--- src/rtl/mips_pkg.sv ---
// Shared definitions for the MEM pipeline stage: default widths, the
// handshake FSM state encoding and the bubble values loaded into the
// EX/MEM and MEM/WB pipeline registers.
package mips_pkg;

  localparam int DATA_W = 32;
  localparam int REG_W  = 5;

  // Wait counter width; large enough for any TIMEOUT in 1..255.
  localparam int CNT_W  = 8;

  typedef enum logic {
    IDLE = 1'b0,
    WAIT = 1'b1
  } state_t;

  // Control bits carried in the EX/MEM register.
  typedef struct packed {
    logic reg_write;
    logic mem_to_reg;
    logic branch;
    logic mem_read;
    logic mem_write;
  } ex_mem_ctrl_t;

  // Control bits carried in the MEM/WB register.
  typedef struct packed {
    logic reg_write;
    logic mem_to_reg;
  } mem_wb_ctrl_t;

  // A bubble has every control bit cleared so it can neither write the
  // register file nor start a memory access nor take a branch.
  localparam ex_mem_ctrl_t EX_MEM_CTRL_BUBBLE = '0;
  localparam mem_wb_ctrl_t MEM_WB_CTRL_BUBBLE = '0;
  localparam logic         ZERO_BUBBLE        = 1'b0;

  // True when the instruction in EX/MEM touches data memory.
  function automatic logic is_memop(input ex_mem_ctrl_t ctrl);
    return ctrl.mem_read | ctrl.mem_write;
  endfunction

endpackage

--- src/rtl/mem_handshake_fsm.sv ---
// Request/ready handshake tracker for the data-memory port. Counts wait
// cycles while a request is outstanding, produces the pipeline stall and
// flags an abort when the memory fails to answer within TIMEOUT cycles.
module mem_handshake_fsm
  import mips_pkg::*;
#(
  parameter int TIMEOUT = 15
) (
  input  logic clk,
  input  logic rst_n,
  input  logic req,
  input  logic ready,
  output logic stall,
  output logic abort
);

  localparam logic [CNT_W-1:0] TIMEOUT_CNT = CNT_W'(TIMEOUT);

  state_t           state_q;
  state_t           state_next;
  logic [CNT_W-1:0] cnt_q;
  logic [CNT_W-1:0] cnt_next;
  logic             timed_out;
  logic             complete;

  // State and wait-counter registers.
  always_ff @(posedge clk or negedge rst_n) begin
    if (!rst_n) begin
      state_q <= IDLE;
      cnt_q   <= '0;
    end else begin
      state_q <= state_next;
      cnt_q   <= cnt_next;
    end
  end

  // Next-state logic plus stall/abort decode. A ready arriving in the same
  // cycle as the timeout wins, so the access completes normally.
  always_comb begin
    state_next = state_q;
    cnt_next   = cnt_q;
    timed_out  = (state_q == WAIT) && (cnt_q == TIMEOUT_CNT);
    complete   = req & (ready | timed_out);
    stall      = req & ~complete;
    abort      = req & timed_out & ~ready;
    unique case (state_q)
      IDLE: begin
        if (req && !ready) begin
          state_next = WAIT;
          cnt_next   = CNT_W'(1);
        end
      end
      WAIT: begin
        if (!req || ready || timed_out) begin
          state_next = IDLE;
          cnt_next   = '0;
        end else begin
          cnt_next   = cnt_q + CNT_W'(1);
        end
      end
      default: begin
        state_next = IDLE;
        cnt_next   = '0;
      end
    endcase
  end

endmodule

--- src/rtl/stage_mem_access.sv ---
// MEM pipeline stage: EX/MEM register, branch resolution, data-memory
// request with variable latency, and the MEM/WB register feeding
// write-back. Upstream stages are frozen while an access is outstanding.
module stage_mem_access #(
  parameter int DATA_W  = mips_pkg::DATA_W,
  parameter int REG_W   = mips_pkg::REG_W,
  parameter int TIMEOUT = 15
) (
  input  logic              Clk,
  input  logic              Rst,
  input  logic              RegWrite_in,
  input  logic              MemtoReg_in,
  input  logic              Branch_in,
  input  logic              MemRead_in,
  input  logic              MemWrite_in,
  input  logic [DATA_W-1:0] ALUAddResult,
  input  logic              Zero,
  input  logic [DATA_W-1:0] ALUResult,
  input  logic [DATA_W-1:0] ReadData2,
  input  logic [REG_W-1:0]  WriteReg,
  input  logic              Flush,
  output logic              PCSrc,
  output logic [DATA_W-1:0] BranchTarget,
  output logic              Stall,
  output logic              mem_req,
  output logic              mem_we,
  output logic [DATA_W-1:0] mem_addr,
  output logic [DATA_W-1:0] mem_wdata,
  input  logic              mem_ready,
  input  logic [DATA_W-1:0] mem_rdata,
  output logic              RegWrite_out,
  output logic              MemtoReg_out,
  output logic [DATA_W-1:0] ReadData_out,
  output logic [DATA_W-1:0] ALUResult_out,
  output logic [REG_W-1:0]  WriteReg_out,
  output logic              MemErr
);

  import mips_pkg::*;

  // EX/MEM register contents
  ex_mem_ctrl_t      exm_ctrl_q;
  logic [DATA_W-1:0] alu_add_q;
  logic              zero_q;
  logic [DATA_W-1:0] alu_result_q;
  logic [DATA_W-1:0] read_data2_q;
  logic [REG_W-1:0]  write_reg_q;

  // MEM/WB register contents
  mem_wb_ctrl_t      wb_ctrl_q;
  logic [DATA_W-1:0] wb_read_data_q;
  logic [DATA_W-1:0] wb_alu_result_q;
  logic [REG_W-1:0]  wb_write_reg_q;

  logic              mem_err_q;
  logic              done_q;
  logic              memop_q;
  logic              abort;
  logic              load_hit;

  // Reserved for a multi-beat mode; single-beat accesses never set it.
  assign done_q  = 1'b0;

  assign memop_q = is_memop(exm_ctrl_q);
  assign mem_req = memop_q & ~done_q;
  assign mem_we  = exm_ctrl_q.mem_write;

  // Address and store data come straight from EX/MEM, which is frozen by
  // Stall, so they stay stable for the whole request.
  assign mem_addr  = alu_result_q;
  assign mem_wdata = read_data2_q;

  assign PCSrc        = exm_ctrl_q.branch & zero_q;
  assign BranchTarget = alu_add_q;

  // Read data is only meaningful when our own load completes this cycle.
  assign load_hit = exm_ctrl_q.mem_read & mem_req & mem_ready;

  mem_handshake_fsm #(
    .TIMEOUT (TIMEOUT)
  ) u_handshake (
    .clk   (Clk),
    .rst_n (Rst),
    .req   (mem_req),
    .ready (mem_ready),
    .stall (Stall),
    .abort (abort)
  );

  // EX/MEM register: capture, load a bubble on Flush, or hold while stalled.
  always_ff @(posedge Clk or negedge Rst) begin
    if (!Rst) begin
      exm_ctrl_q   <= EX_MEM_CTRL_BUBBLE;
      alu_add_q    <= '0;
      zero_q       <= ZERO_BUBBLE;
      alu_result_q <= '0;
      read_data2_q <= '0;
      write_reg_q  <= '0;
    end else if (!Stall) begin
      if (Flush) begin
        exm_ctrl_q   <= EX_MEM_CTRL_BUBBLE;
        alu_add_q    <= '0;
        zero_q       <= ZERO_BUBBLE;
        alu_result_q <= '0;
        read_data2_q <= '0;
        write_reg_q  <= '0;
      end else begin
        exm_ctrl_q.reg_write  <= RegWrite_in;
        exm_ctrl_q.mem_to_reg <= MemtoReg_in;
        exm_ctrl_q.branch     <= Branch_in;
        exm_ctrl_q.mem_read   <= MemRead_in;
        exm_ctrl_q.mem_write  <= MemWrite_in;
        alu_add_q             <= ALUAddResult;
        zero_q                <= Zero;
        alu_result_q          <= ALUResult;
        read_data2_q          <= ReadData2;
        write_reg_q           <= WriteReg;
      end
    end
  end

  // MEM/WB register: retire the EX/MEM instruction, or insert a bubble
  // for every cycle the access is still outstanding.
  always_ff @(posedge Clk or negedge Rst) begin
    if (!Rst) begin
      wb_ctrl_q       <= MEM_WB_CTRL_BUBBLE;
      wb_read_data_q  <= '0;
      wb_alu_result_q <= '0;
      wb_write_reg_q  <= '0;
    end else if (Stall) begin
      wb_ctrl_q       <= MEM_WB_CTRL_BUBBLE;
      wb_read_data_q  <= '0;
      wb_alu_result_q <= '0;
      wb_write_reg_q  <= '0;
    end else begin
      wb_ctrl_q.reg_write  <= exm_ctrl_q.reg_write & ~abort;
      wb_ctrl_q.mem_to_reg <= exm_ctrl_q.mem_to_reg;
      wb_read_data_q       <= load_hit ? mem_rdata : '0;
      wb_alu_result_q      <= alu_result_q;
      wb_write_reg_q       <= write_reg_q;
    end
  end

  // Sticky error flag recording any timed-out access since reset.
  always_ff @(posedge Clk or negedge Rst) begin
    if (!Rst) begin
      mem_err_q <= 1'b0;
    end else if (abort) begin
      mem_err_q <= 1'b1;
    end
  end

  assign RegWrite_out  = wb_ctrl_q.reg_write;
  assign MemtoReg_out  = wb_ctrl_q.mem_to_reg;
  assign ReadData_out  = wb_read_data_q;
  assign ALUResult_out = wb_alu_result_q;
  assign WriteReg_out  = wb_write_reg_q;
  assign MemErr        = mem_err_q;

endmodule

--- config.mk ---
export PLATFORM = asap7
export DESIGN_NAME = stage_mem_access
export DESIGN_NICKNAME = d
export VERILOG_FILES = /design/src/rtl/mips_pkg.sv /design/src/rtl/mem_handshake_fsm.sv /design/src/rtl/stage_mem_access.sv
export SDC_FILE = /design/constraint.sdc
export NUM_CORES = 1
export LEC_CHECK = 0
export BUFFER_PORTS_ARGS = -buffer_cell BUFx2_ASAP7_75t_R
export CAP_MARGIN = 10
export CORE_MARGIN = 1
export CORE_UTILIZATION = 30
export CORNER = TC
export DETAILED_ROUTE_END_ITERATION = 6
export PLACE_DENSITY = 0.58
export SLEW_MARGIN = 25
export SYNTH_ARGS = -nofsm -noshare
export SYNTH_HDL_FRONTEND = slang
export SYNTH_SLANG_ARGS = --single-unit
--- constraint.sdc ---
# times in ps, capacitances in fF
create_clock -name Clk -period 380 [get_ports Clk]
set_input_delay 57 -clock Clk [delete_from_list [all_inputs] [get_ports Clk]]
set_output_delay 57 -clock Clk [all_outputs]
set_load 5 [all_outputs]
==> results of run 1 <==
-- report_power, final --
group	leakage [uW]	internal, uW	switching, uW
logic	0.0792	144	232
clock network	0.00717	234	228
registers	0.0295	459	15.2
-- worst max path at each step --
| stage | from | end | slack, ps | cells past startpoint |
|---|---|---|---|---|
| global route | u_handshake.cnt_q[1] | Stall | -0.7 | 5 |
| global placement | u_handshake.cnt_q[3] | ALUResult_out[18] | 41 | 5 |
| CTS | u_handshake.cnt_q[1] | Stall | 0.7 | 5 |
| floorplan | u_handshake.cnt_q[3] | Stall | 48 | 7 |
| finish | u_handshake.cnt_q[1] | Stall | 16 | 5 |
| detailed placement | u_handshake.cnt_q[3] | ALUResult_out[21] | 40 | 5 |
-- layout by cell type, fill, tap and decap left out, drive strengths merged, types with 4 or more instances in the layout --
cell type  instances
BUF              537
INV              304
DFFASRHQN        188
TIEHI            188
AO21             112
AOI211           107
AND2              42
AND3              35
AND4               5
OAI21              4
-- flip-flops by register name, indices dropped and copies added (netlist names) --
| register | cells |
|---|---|
| ReadData_out | 32 |
| zero_q | 1 |
| WriteReg_out | 5 |
| MemErr | 1 |
| u_handshake.cnt_q | 8 |
| mem_wdata | 32 |
| write_reg_q | 5 |
| RegWrite_out | 1 |
| MemtoReg_out | 1 |
| u_handshake.state_q | 1 |
| mem_addr | 32 |
| exm_ctrl_q | 4 |
| BranchTarget | 32 |
| ALUResult_out | 32 |
| mem_we | 1 |
-- worst register-to-register path, stage delays in order (launching register included) --
cell	delay [ps]
DFFASRHQNx1	67
OR4x1	44
OR5x1	55
BUFx3	27
BUFx24	35
AOI211x1	90
AO21x1	22
-- routing by layer --
layer,up-vias,track usage (%)
M7,-,0
M6,0,0
M5,0,3.177
M4,205,2.749
M3,567,16.29
M2,5316,15.36
M1,3800,-
-- stage by stage --
| step | setup TNS, ps | instances | hold slack (ps) | total power [uW] |
|---|---|---|---|---|
| after CTS | 0 | 1691 | 0.2299 | 1327 |
| after floorplan | 0 | 1055 | 35.84 | 719.0 |
| final | 0 | 1695 | 6.033 | 1313 |
| after global routing | -0.7293 | 1695 | 0.07067 | 1362 |
| after detailed placement | 0 | 1485 | 56.78 | 831.1 |
| after global placement | 0 | 1485 | 55.55 | 829.3 |
-- cells by family after synthesis --
family	count (synthesis)	share of synthesized area, %
other	1	0.03437
buffers and inverters	353	13.78
and+or+nand+nor	98	6.932
DFF	188	56.00
AOI/OAI and AO/OA	228	23.25
-- area by class of cell --
class,count,area [sq um],share of cell area [%]
Clock buffer,22,4.097,2.280
Clock inverter,10,1.371,0.7627
Inverter,296,13.01,7.238
Multi-Input combinational cell,326,38.40,21.37
Sequential cell,188,71.27,39.66
Tap cell,150,4.374,2.434
Tie cell,188,8.223,4.576
Timing Repair Buffer,515,38.94,21.67
-- repair_timing --
| item | 4_1_cts | 5_1_grt |
|---|---|---|
| gates cloned | 0 | 0 |
| setup buffers | 5 | 2 |
| endpoints found under the setup margin | 1 | 1 |
| resized for setup | 3 | 2 |
| hold buffers | 169 | 2 |
| pin swaps | 2 | 2 |
| hold endpoints to repair | 184 | 6 |
==> flow_summary.ini, run 1 <==
[placement]
post_dp_cell_area_sq_um = 161.0
dpl.hpwl_mm = 2.247
gp_congestion = 0.5590
port_buffers = 314
pre_cts_ws_ps = 39.52

[clock_network]
cts.sink_count = 188
cts_buffer_depth = 2
htreeDepth = 4
clk_latency_ps = 88
numCtsBuffers = 17
clk_pin_slew_ps = 17
cts_root_buffer = BUFx4
cts_tree = done

[floorplanning]
die_w_um = 22.60
rows = 75
core-area_sq_um = 415.5
fp.dieArea_sq_um = 510.5
die_y_um = 22.60
start_util_pct = 30.62
ios = 315

[timing]
fin_worst_skew_ps = 5.413
setup_viol = 0
layout_setup_ws_ps = 16.26
slew_violations = 0
slew_headroom_pct = 37.08
period_share_pct = 95.72
rsz0062_at_grt = true
worstMarginPinSlew_ps = 201.3
max_freq_mhz = 2749
period_needed_ps = 363.7
hold_violations = 0

[critical_path]
cp_max_fo = 3
path_cells = OR4x1 -> OR5x1 -> NAND2x2 -> INVx5 -> BUFx6f
cp_slowest_cell = DFFASRHQNx1
rrSetupSlack_ps = 20
cp_top_family = simple AND/OR/NAND/NOR gates
timing.rr.end = BranchTarget[4]
worst_ep_required_time_ps = 323
cp-end-kind = output port
worstPathBufferInverterCount = 2
r2r_start = u_handshake.cnt_q[1]
start_kind = register
critPathArrivalTime_ps = 307
r2r_cells = 6
slowest_delay_ps = 67
path_class = reg -> out

[synthesis]
async_reset_ff_share_pct = 100.0
yosys-top-cells-count = INVx1, DFFASRHQNx1, AO21x1
synth.most_common_cell = INVx1
syn_avg_cell_area_sq_um = 0.1466
netlist_area_sq_um = 127.3
synth_top_cells_by_area = DFFASRHQNx1, AOI211x1, INVx1
yosys_warnings = 1
yosys.area.top_type = DFFASRHQNx1
ys_ff_latch = 188
syn_inst = 868
ys_types = 24
seq_area_frac_synth_pct = 56.00
synth_top_area_share_pct = 56.00
ys.flop_type = DFFASRHQNx1

[routing]
routed-wl-m3_mm = 1.594
drtIter0Drc = 175
dr_wl_m4_um = 277
drc_errors = 0
maxUsedRoutingLayer = M5
vias_per_cell = 5.834
firstDrtPassIters = 4
routed_wl_mm = 3.199
num_vias = 9888
wl_m2_mm = 1.140
post_drt_wl_per_cell_um = 1.887
ant_nets = 0

[final_layout]
finish.net_count = 1675
nFillCells = 2105
fin_area_sq_um = 179.7
synthToLayoutAreaGrowth_pct = 41.20
drive_gt1_share_pct = 38.38
antenna_cells = 0
fin_util_pct = 43.24

[hold_path]
hold_class = in -> reg
hold_end = exm_ctrl_q[3]
min_from = MemtoReg_in
whs_path_depth = 4

[global_routing]
grt_usage_pct = 7.686
grt_pass1_vias = 9737
overflow = 0
grt_max_degree = 109
grt_pass1_wl_mm = 4.963

[pwr]
power_leakage_uw = 0.1159
p_per_area_nw_per_um2 = 7305
max-vdd-ir-drop_v = 0.002504

[run_status]
status = complete, no violations

[flow_run]
drv_cap = 0
No activity file was read; power rests on OpenSTA's default activity.
==> run 2: changes to the inputs <==
Settings changed: CORE_UTILIZATION 30 to 23, PLACE_DENSITY 0.58 to 0.49.
==> run 2 against run 1 <==
Sequential cell count unchanged; combinational power fell by 3%; cell area fell by 1.2%; first-iteration DRC count is 17% higher; global-route usage shrank 1.3 points; utilization is 11 points lower; hold slack lost 2.7 ps; clock skew rose by 8.0 ps; sequential power hardly changed; sequential share of layout area up 0.50 points; critical path depth unchanged; critical endpoint unchanged.
==> flow_summary.ini, run 2 (same netlist as run 1, synthesis figures left out) <==
[run_status]
status = complete, no violations

[pwr]
max-vdd-ir-drop_v = 0.002697
power_leakage_uw = 0.1145
p_per_area_nw_per_um2 = 8106

[final_layout]
multi_input_area_sq_um = 38.40
synthToLayoutAreaGrowth_pct = 39.46
nFillCells = 2596
layout_common_cells = BUFx2, INVx1, DFFASRHQNx1, TIEHIx1, AO21x1
final_common_cell = BUFx2
finish.net_count = 1594
fin_area_sq_um = 177.5
drive_gt1_share_pct = 34.97
antenna_cells = 0
final-seq-area_sq_um = 71.27

[routing]
num_vias = 9627
drtIter0Drc = 205
post_drt_wl_per_cell_um = 2.079
drc_errors = 0
vias_per_cell = 5.884
routed_wl_mm = 3.401
ant_nets = 0
firstDrtPassIters = 4

[clock_network]
numCtsBuffers = 17
cts_buffer_depth = 2
cts.sink_count = 188
clk_pin_slew_ps = 15
cts_root_buffer = BUFx8
clk_latency_ps = 88
cts_tree = done
htreeDepth = 4

[timing]
worstMarginPinSlew_ps = 178.2
period_needed_ps = 365.8
rsz0062_at_grt = false
setup_viol = 0
slew_headroom_pct = 44.31
max_freq_mhz = 2734
fin_worst_skew_ps = 13.46
hold_violations = 0
setup-tns-final_ps = 0
slew_violations = 0
period_share_pct = 96.26

[hold_path]
hold_class = in -> reg

[placement]
gp_congestion = 0.5613
port_buffers = 314
dpl.hpwl_mm = 2.317
post_dp_cell_area_sq_um = 161.9

[global_routing]
grt_pass1_vias = 9322
grt_max_degree = 114
use_m2_pct = 13.81
overflow = 0
grt_pass1_wl_mm = 5.114
grt_usage_pct = 6.399
top_usage_layer = M2
use_m3_pct = 12.27
grt_util_m4_pct = 2.663

[critical_path]
start_kind = register
cp-end-kind = output port
critPathArrivalTime_ps = 309
worst_ep_required_time_ps = 323
path_class = reg -> out
cp_max_fo = 2

[floorplanning]
core-area_sq_um = 545.4
die_y_um = 25.52
start_util_pct = 23.33
rows = 86
ios = 315
die_w_um = 25.52
fp.dieArea_sq_um = 651.3

[flow_run]
drv_cap = 0
-- run 2: critical path, cell delays in order (launching register included) --
cell	delay [ps]
DFFASRHQNx1	62
OR4x1	45
OR5x1	57
NAND2x2	28
INVx5	10
BUFx3	24
-- run 2: layout make-up --
| class | instances | share of cell area [%] |
|---|---|---|
| Clock buffer | 17 | 2.990 |
| Clock inverter | 15 | 1.487 |
| Inverter | 296 | 7.328 |
| Multi-Input combinational cell | 326 | 21.64 |
| Sequential cell | 188 | 40.16 |
| Tap cell | 172 | 2.826 |
| Tie cell | 188 | 4.634 |
| Timing Repair Buffer | 434 | 18.94 |
-- run 2: final timing paths --
kind | end | cells past startpoint | start | slack [ps]
hold reg to reg | MemErr | 1 | MemErr | 56
min in group asynchronous | exm_ctrl_q[1] | 4 | Rst | 19
hold / removal | mem_wdata[5] | 4 | ReadData2[5] | 3
setup / recovery | Stall | 5 | u_handshake.cnt_q[3] | 14
max in group asynchronous | ALUResult_out[7] | 6 | Rst | 212
setup reg to reg | mem_addr[9] | 5 | u_handshake.cnt_q[3] | 42
-- run 2: power by group --
part	internal [uW]	switching, uW
Sequential	460	15.4
Combinational	135	230
Clock	324	273
-- run 2: routing by layer --
metal  vias to the layer above  wire length, um
M5                           0              189
M4                         191              301
M2                        5250             1303
M6                           0                0
M1                        3638                -
M7                           -                0
M3                         548             1605
-- run 2: timing repair --
action	in CTS	in global routing
setup buffers	6	0
endpoints found under the setup margin	1	0
hold buffers	63	28
hold endpoints to repair	63	41
resized for setup	3	0
-- run 2: per-stage QoR --
| step | total power [uW] | utilization [%] | hold slack (ps) | std cells | setup WS, ps |
|---|---|---|---|---|---|
| after floorplan | 719.0 | - | 35.84 | 1055 | 48.20 |
| after global placement | 834.2 | 29.68 | 55.93 | 1506 | 41.59 |
| after detailed placement | 835.0 | 29.68 | 56.32 | 1506 | 37.98 |
| after CTS | 1453 | 32.08 | 0.01065 | 1607 | 10.68 |
| after global routing | 1495 | 32.54 | 0.2396 | 1636 | 2.167 |
| final | 1439 | 32.54 | 3.287 | 1636 | 14.22 |
==> run 3: changes to the inputs <==
Settings changed: BUFFER_PORTS_ARGS -buffer_cell BUFx2_ASAP7_75t_R to -buffer_cell BUFx3_ASAP7_75t_R.
Clock period 380 ps to 361 ps, I/O delays scaled along.
==> run 3 against run 2 <==
Global-route usage increased by 0.30 points; sequential share of layout area decreased by 2.1 points; the flow now finishes with violations (setup timing); first-iteration DRC count decreased by 37%; hold slack improved by 1.8 ps; utilization increased by 1.8 points; clock power increased by 6.0%; sequential power increased by 5.3%; die area unchanged; highest routed layer unchanged; count of clock-buffer cells in the layout increased by 2; via count increased by 3.3%; register-to-register slack got worse by 49 ps.
==> flow_summary.ini, run 3 (same netlist as run 1, synthesis figures left out) <==
[final_layout]
drive_gt1_share_pct = 38.30
nFillCells = 2664
final_common_cell = BUFx3
layout_common_cells = BUFx3, INVx1, DFFASRHQNx1, TIEHIx1, BUFx2
antenna_cells = 0
finish.net_count = 1673
synthToLayoutAreaGrowth_pct = 47.17
stdcell_count = 1715

[placement]
dpl.hpwl_mm = 2.385
dp.cells = 1515
port_buffers = 314
gp_congestion = 0.5556

[pwr]
seqPwrFrac_pct = 32.0
switching_power_uw = 549.9
p_per_area_nw_per_um2 = 8358
internal-power_uw = 1015
max-vdd-ir-drop_v = 0.002991
p_clk_share_pct = 40.4
totalPowerFinal_uw = 1565
pwr-share-comb_pct = 27.6
power_leakage_uw = 0.1327
swShare_pct = 35.13

[routing]
num_vias = 9947
post_drt_wl_per_cell_um = 2.041
vias_per_cell = 5.800
routed-wl-m3_mm = 1.638
routed_wl_mm = 3.500
drtIter0Drc = 130
dr_wl_m4_um = 313
firstDrtPassIters = 3
wl_m2_mm = 1.360
ant_nets = 0
drc_errors = 0

[floorplanning]
ios = 315
core-area_sq_um = 545.4
fp.dieArea_sq_um = 651.3
die_w_um = 25.52
start_util_pct = 23.33
die_y_um = 25.52
rows = 86

[critical_path]
cp_max_fo = 108
cp-end-kind = register
cp_slowest_cell = DFFASRHQNx1
slowest_delay_ps = 61
path_cells = OR4x1 -> OR5x1 -> BUFx3 -> BUFx24 -> AOI211x1 -> AO21x1
critPathArrivalTime_ps = 431
start_kind = register
worst_ep_required_time_ps = 424
path_class = reg -> reg
r2r_cells = 6

[global_routing]
grt_util_m4_pct = 2.795
use_m3_pct = 12.73
grt_pass1_wl_mm = 5.370
top_usage_layer = M2
grt_max_degree = 109
grt_pass1_vias = 9609
overflow = 0
use_m2_pct = 14.72
grt_usage_pct = 6.699

[clock_network]
clk_latency_ps = 88
cts_tree = done
cts_buffer_depth = 2
numCtsBuffers = 17
clk_pin_slew_ps = 15
htreeDepth = 4
cts_root_buffer = BUFx8
cts.sink_count = 188

[timing]
rsz0062_at_grt = true
layout_setup_ws_ps = -7.360
hold_violations = 0
max_freq_mhz = 2715
slew_violations = 0
slew_headroom_pct = 14.98
setup_viol = 11
period_share_pct = 102.0
period_needed_ps = 368.4
worstMarginPinSlew_ps = 272.1
fin_worst_skew_ps = 13.08

[hold_path]
whs_path_depth = 4
hold_class = in -> reg

[flow_run]
drv_cap = 0

[run_status]
violations = setup timing
status = finished with violations
==> run 3: critical path: cells and delay by family, from the launching register on <==
kind,cells,cell delay [ps]
buffers and inverters,2,59
AOI/OAI and AO/OA,2,53
DFF,1,61
and+or+nand+nor,2,101
==> run 3: metal layers <==
metal / vias up / share of wire (%)
M1: 3796 / -
M2: 5406 / 39
M3: 548 / 47
M4: 197 / 8.9
M5: 0 / 5.3
M6: 0 / 0
M7: - / 0
==> run 3: power groups by stage <==
stage / Sequential [uW] / Clock, uW / Combinational (uW)
2_1_floorplan: 510 / 0 / 247
3_3_place_gp: 510 / 0 / 400
3_5_place_dp: 510 / 0 / 401
4_1_cts: 501 / 647 / 432
5_1_grt: 503 / 667 / 455
6_report: 501 / 633 / 431
==> run 3: worst paths after layout <==
| path | startpoint | endpoint | slack, ps |
|---|---|---|---|
| min reg2reg | MemErr | MemErr | 55 |
| max | u_handshake.cnt_q[3] | mem_wdata[30] | -7 |
| max reg2reg | u_handshake.cnt_q[3] | mem_wdata[30] | -7 |
| max in group asynchronous | Rst | mem_wdata[6] | 175 |
| min | ALUResult[14] | mem_addr[14] | 5 |
| min in group asynchronous | Rst | mem_wdata[0] | 16 |
==> run 3: area by class of cell <==
type | instances | area, sq um | area share (%)
clock buffer | 19 | 5.584 | 2.982
clock inverter | 13 | 2.143 | 1.144
inverter | 296 | 13.02 | 6.952
multi-input combinational | 326 | 38.40 | 20.51
sequential | 188 | 71.27 | 38.05
tap | 172 | 5.016 | 2.678
tie | 188 | 8.223 | 4.391
timing repair buffer | 512 | 43.54 | 23.25
timing repair inverter | 1 | 0.08748 | 0.04671
==> run 3: per-stage QoR <==
step | area [sq um] | utilization (%) | hold WS [ps] | setup TNS [ps] | setup slack (ps)
after CTS | 186.1 | 34.13 | 0.1599 | -7.561 | -7.561
after global placement | 167.1 | 30.64 | 55.79 | 0 | 32.17
final | 187.3 | 34.34 | 5.133 | -51.37 | -7.360
after floorplan | 135.4 | - | 32.99 | 0 | 32.05
after detailed placement | 167.1 | 30.64 | 55.87 | 0 | 30.77
after global routing | 187.3 | 34.34 | 0.5274 | -71.67 | -11.56
==> run 3: timing repair <==
item,CTS,global route
resized for setup,5,0
gates cloned,1,0
hold buffers,149,12
setup buffers,3,3
setup endpoints to repair,1,36
pin swaps,3,7
endpoints found under the hold margin,133,12
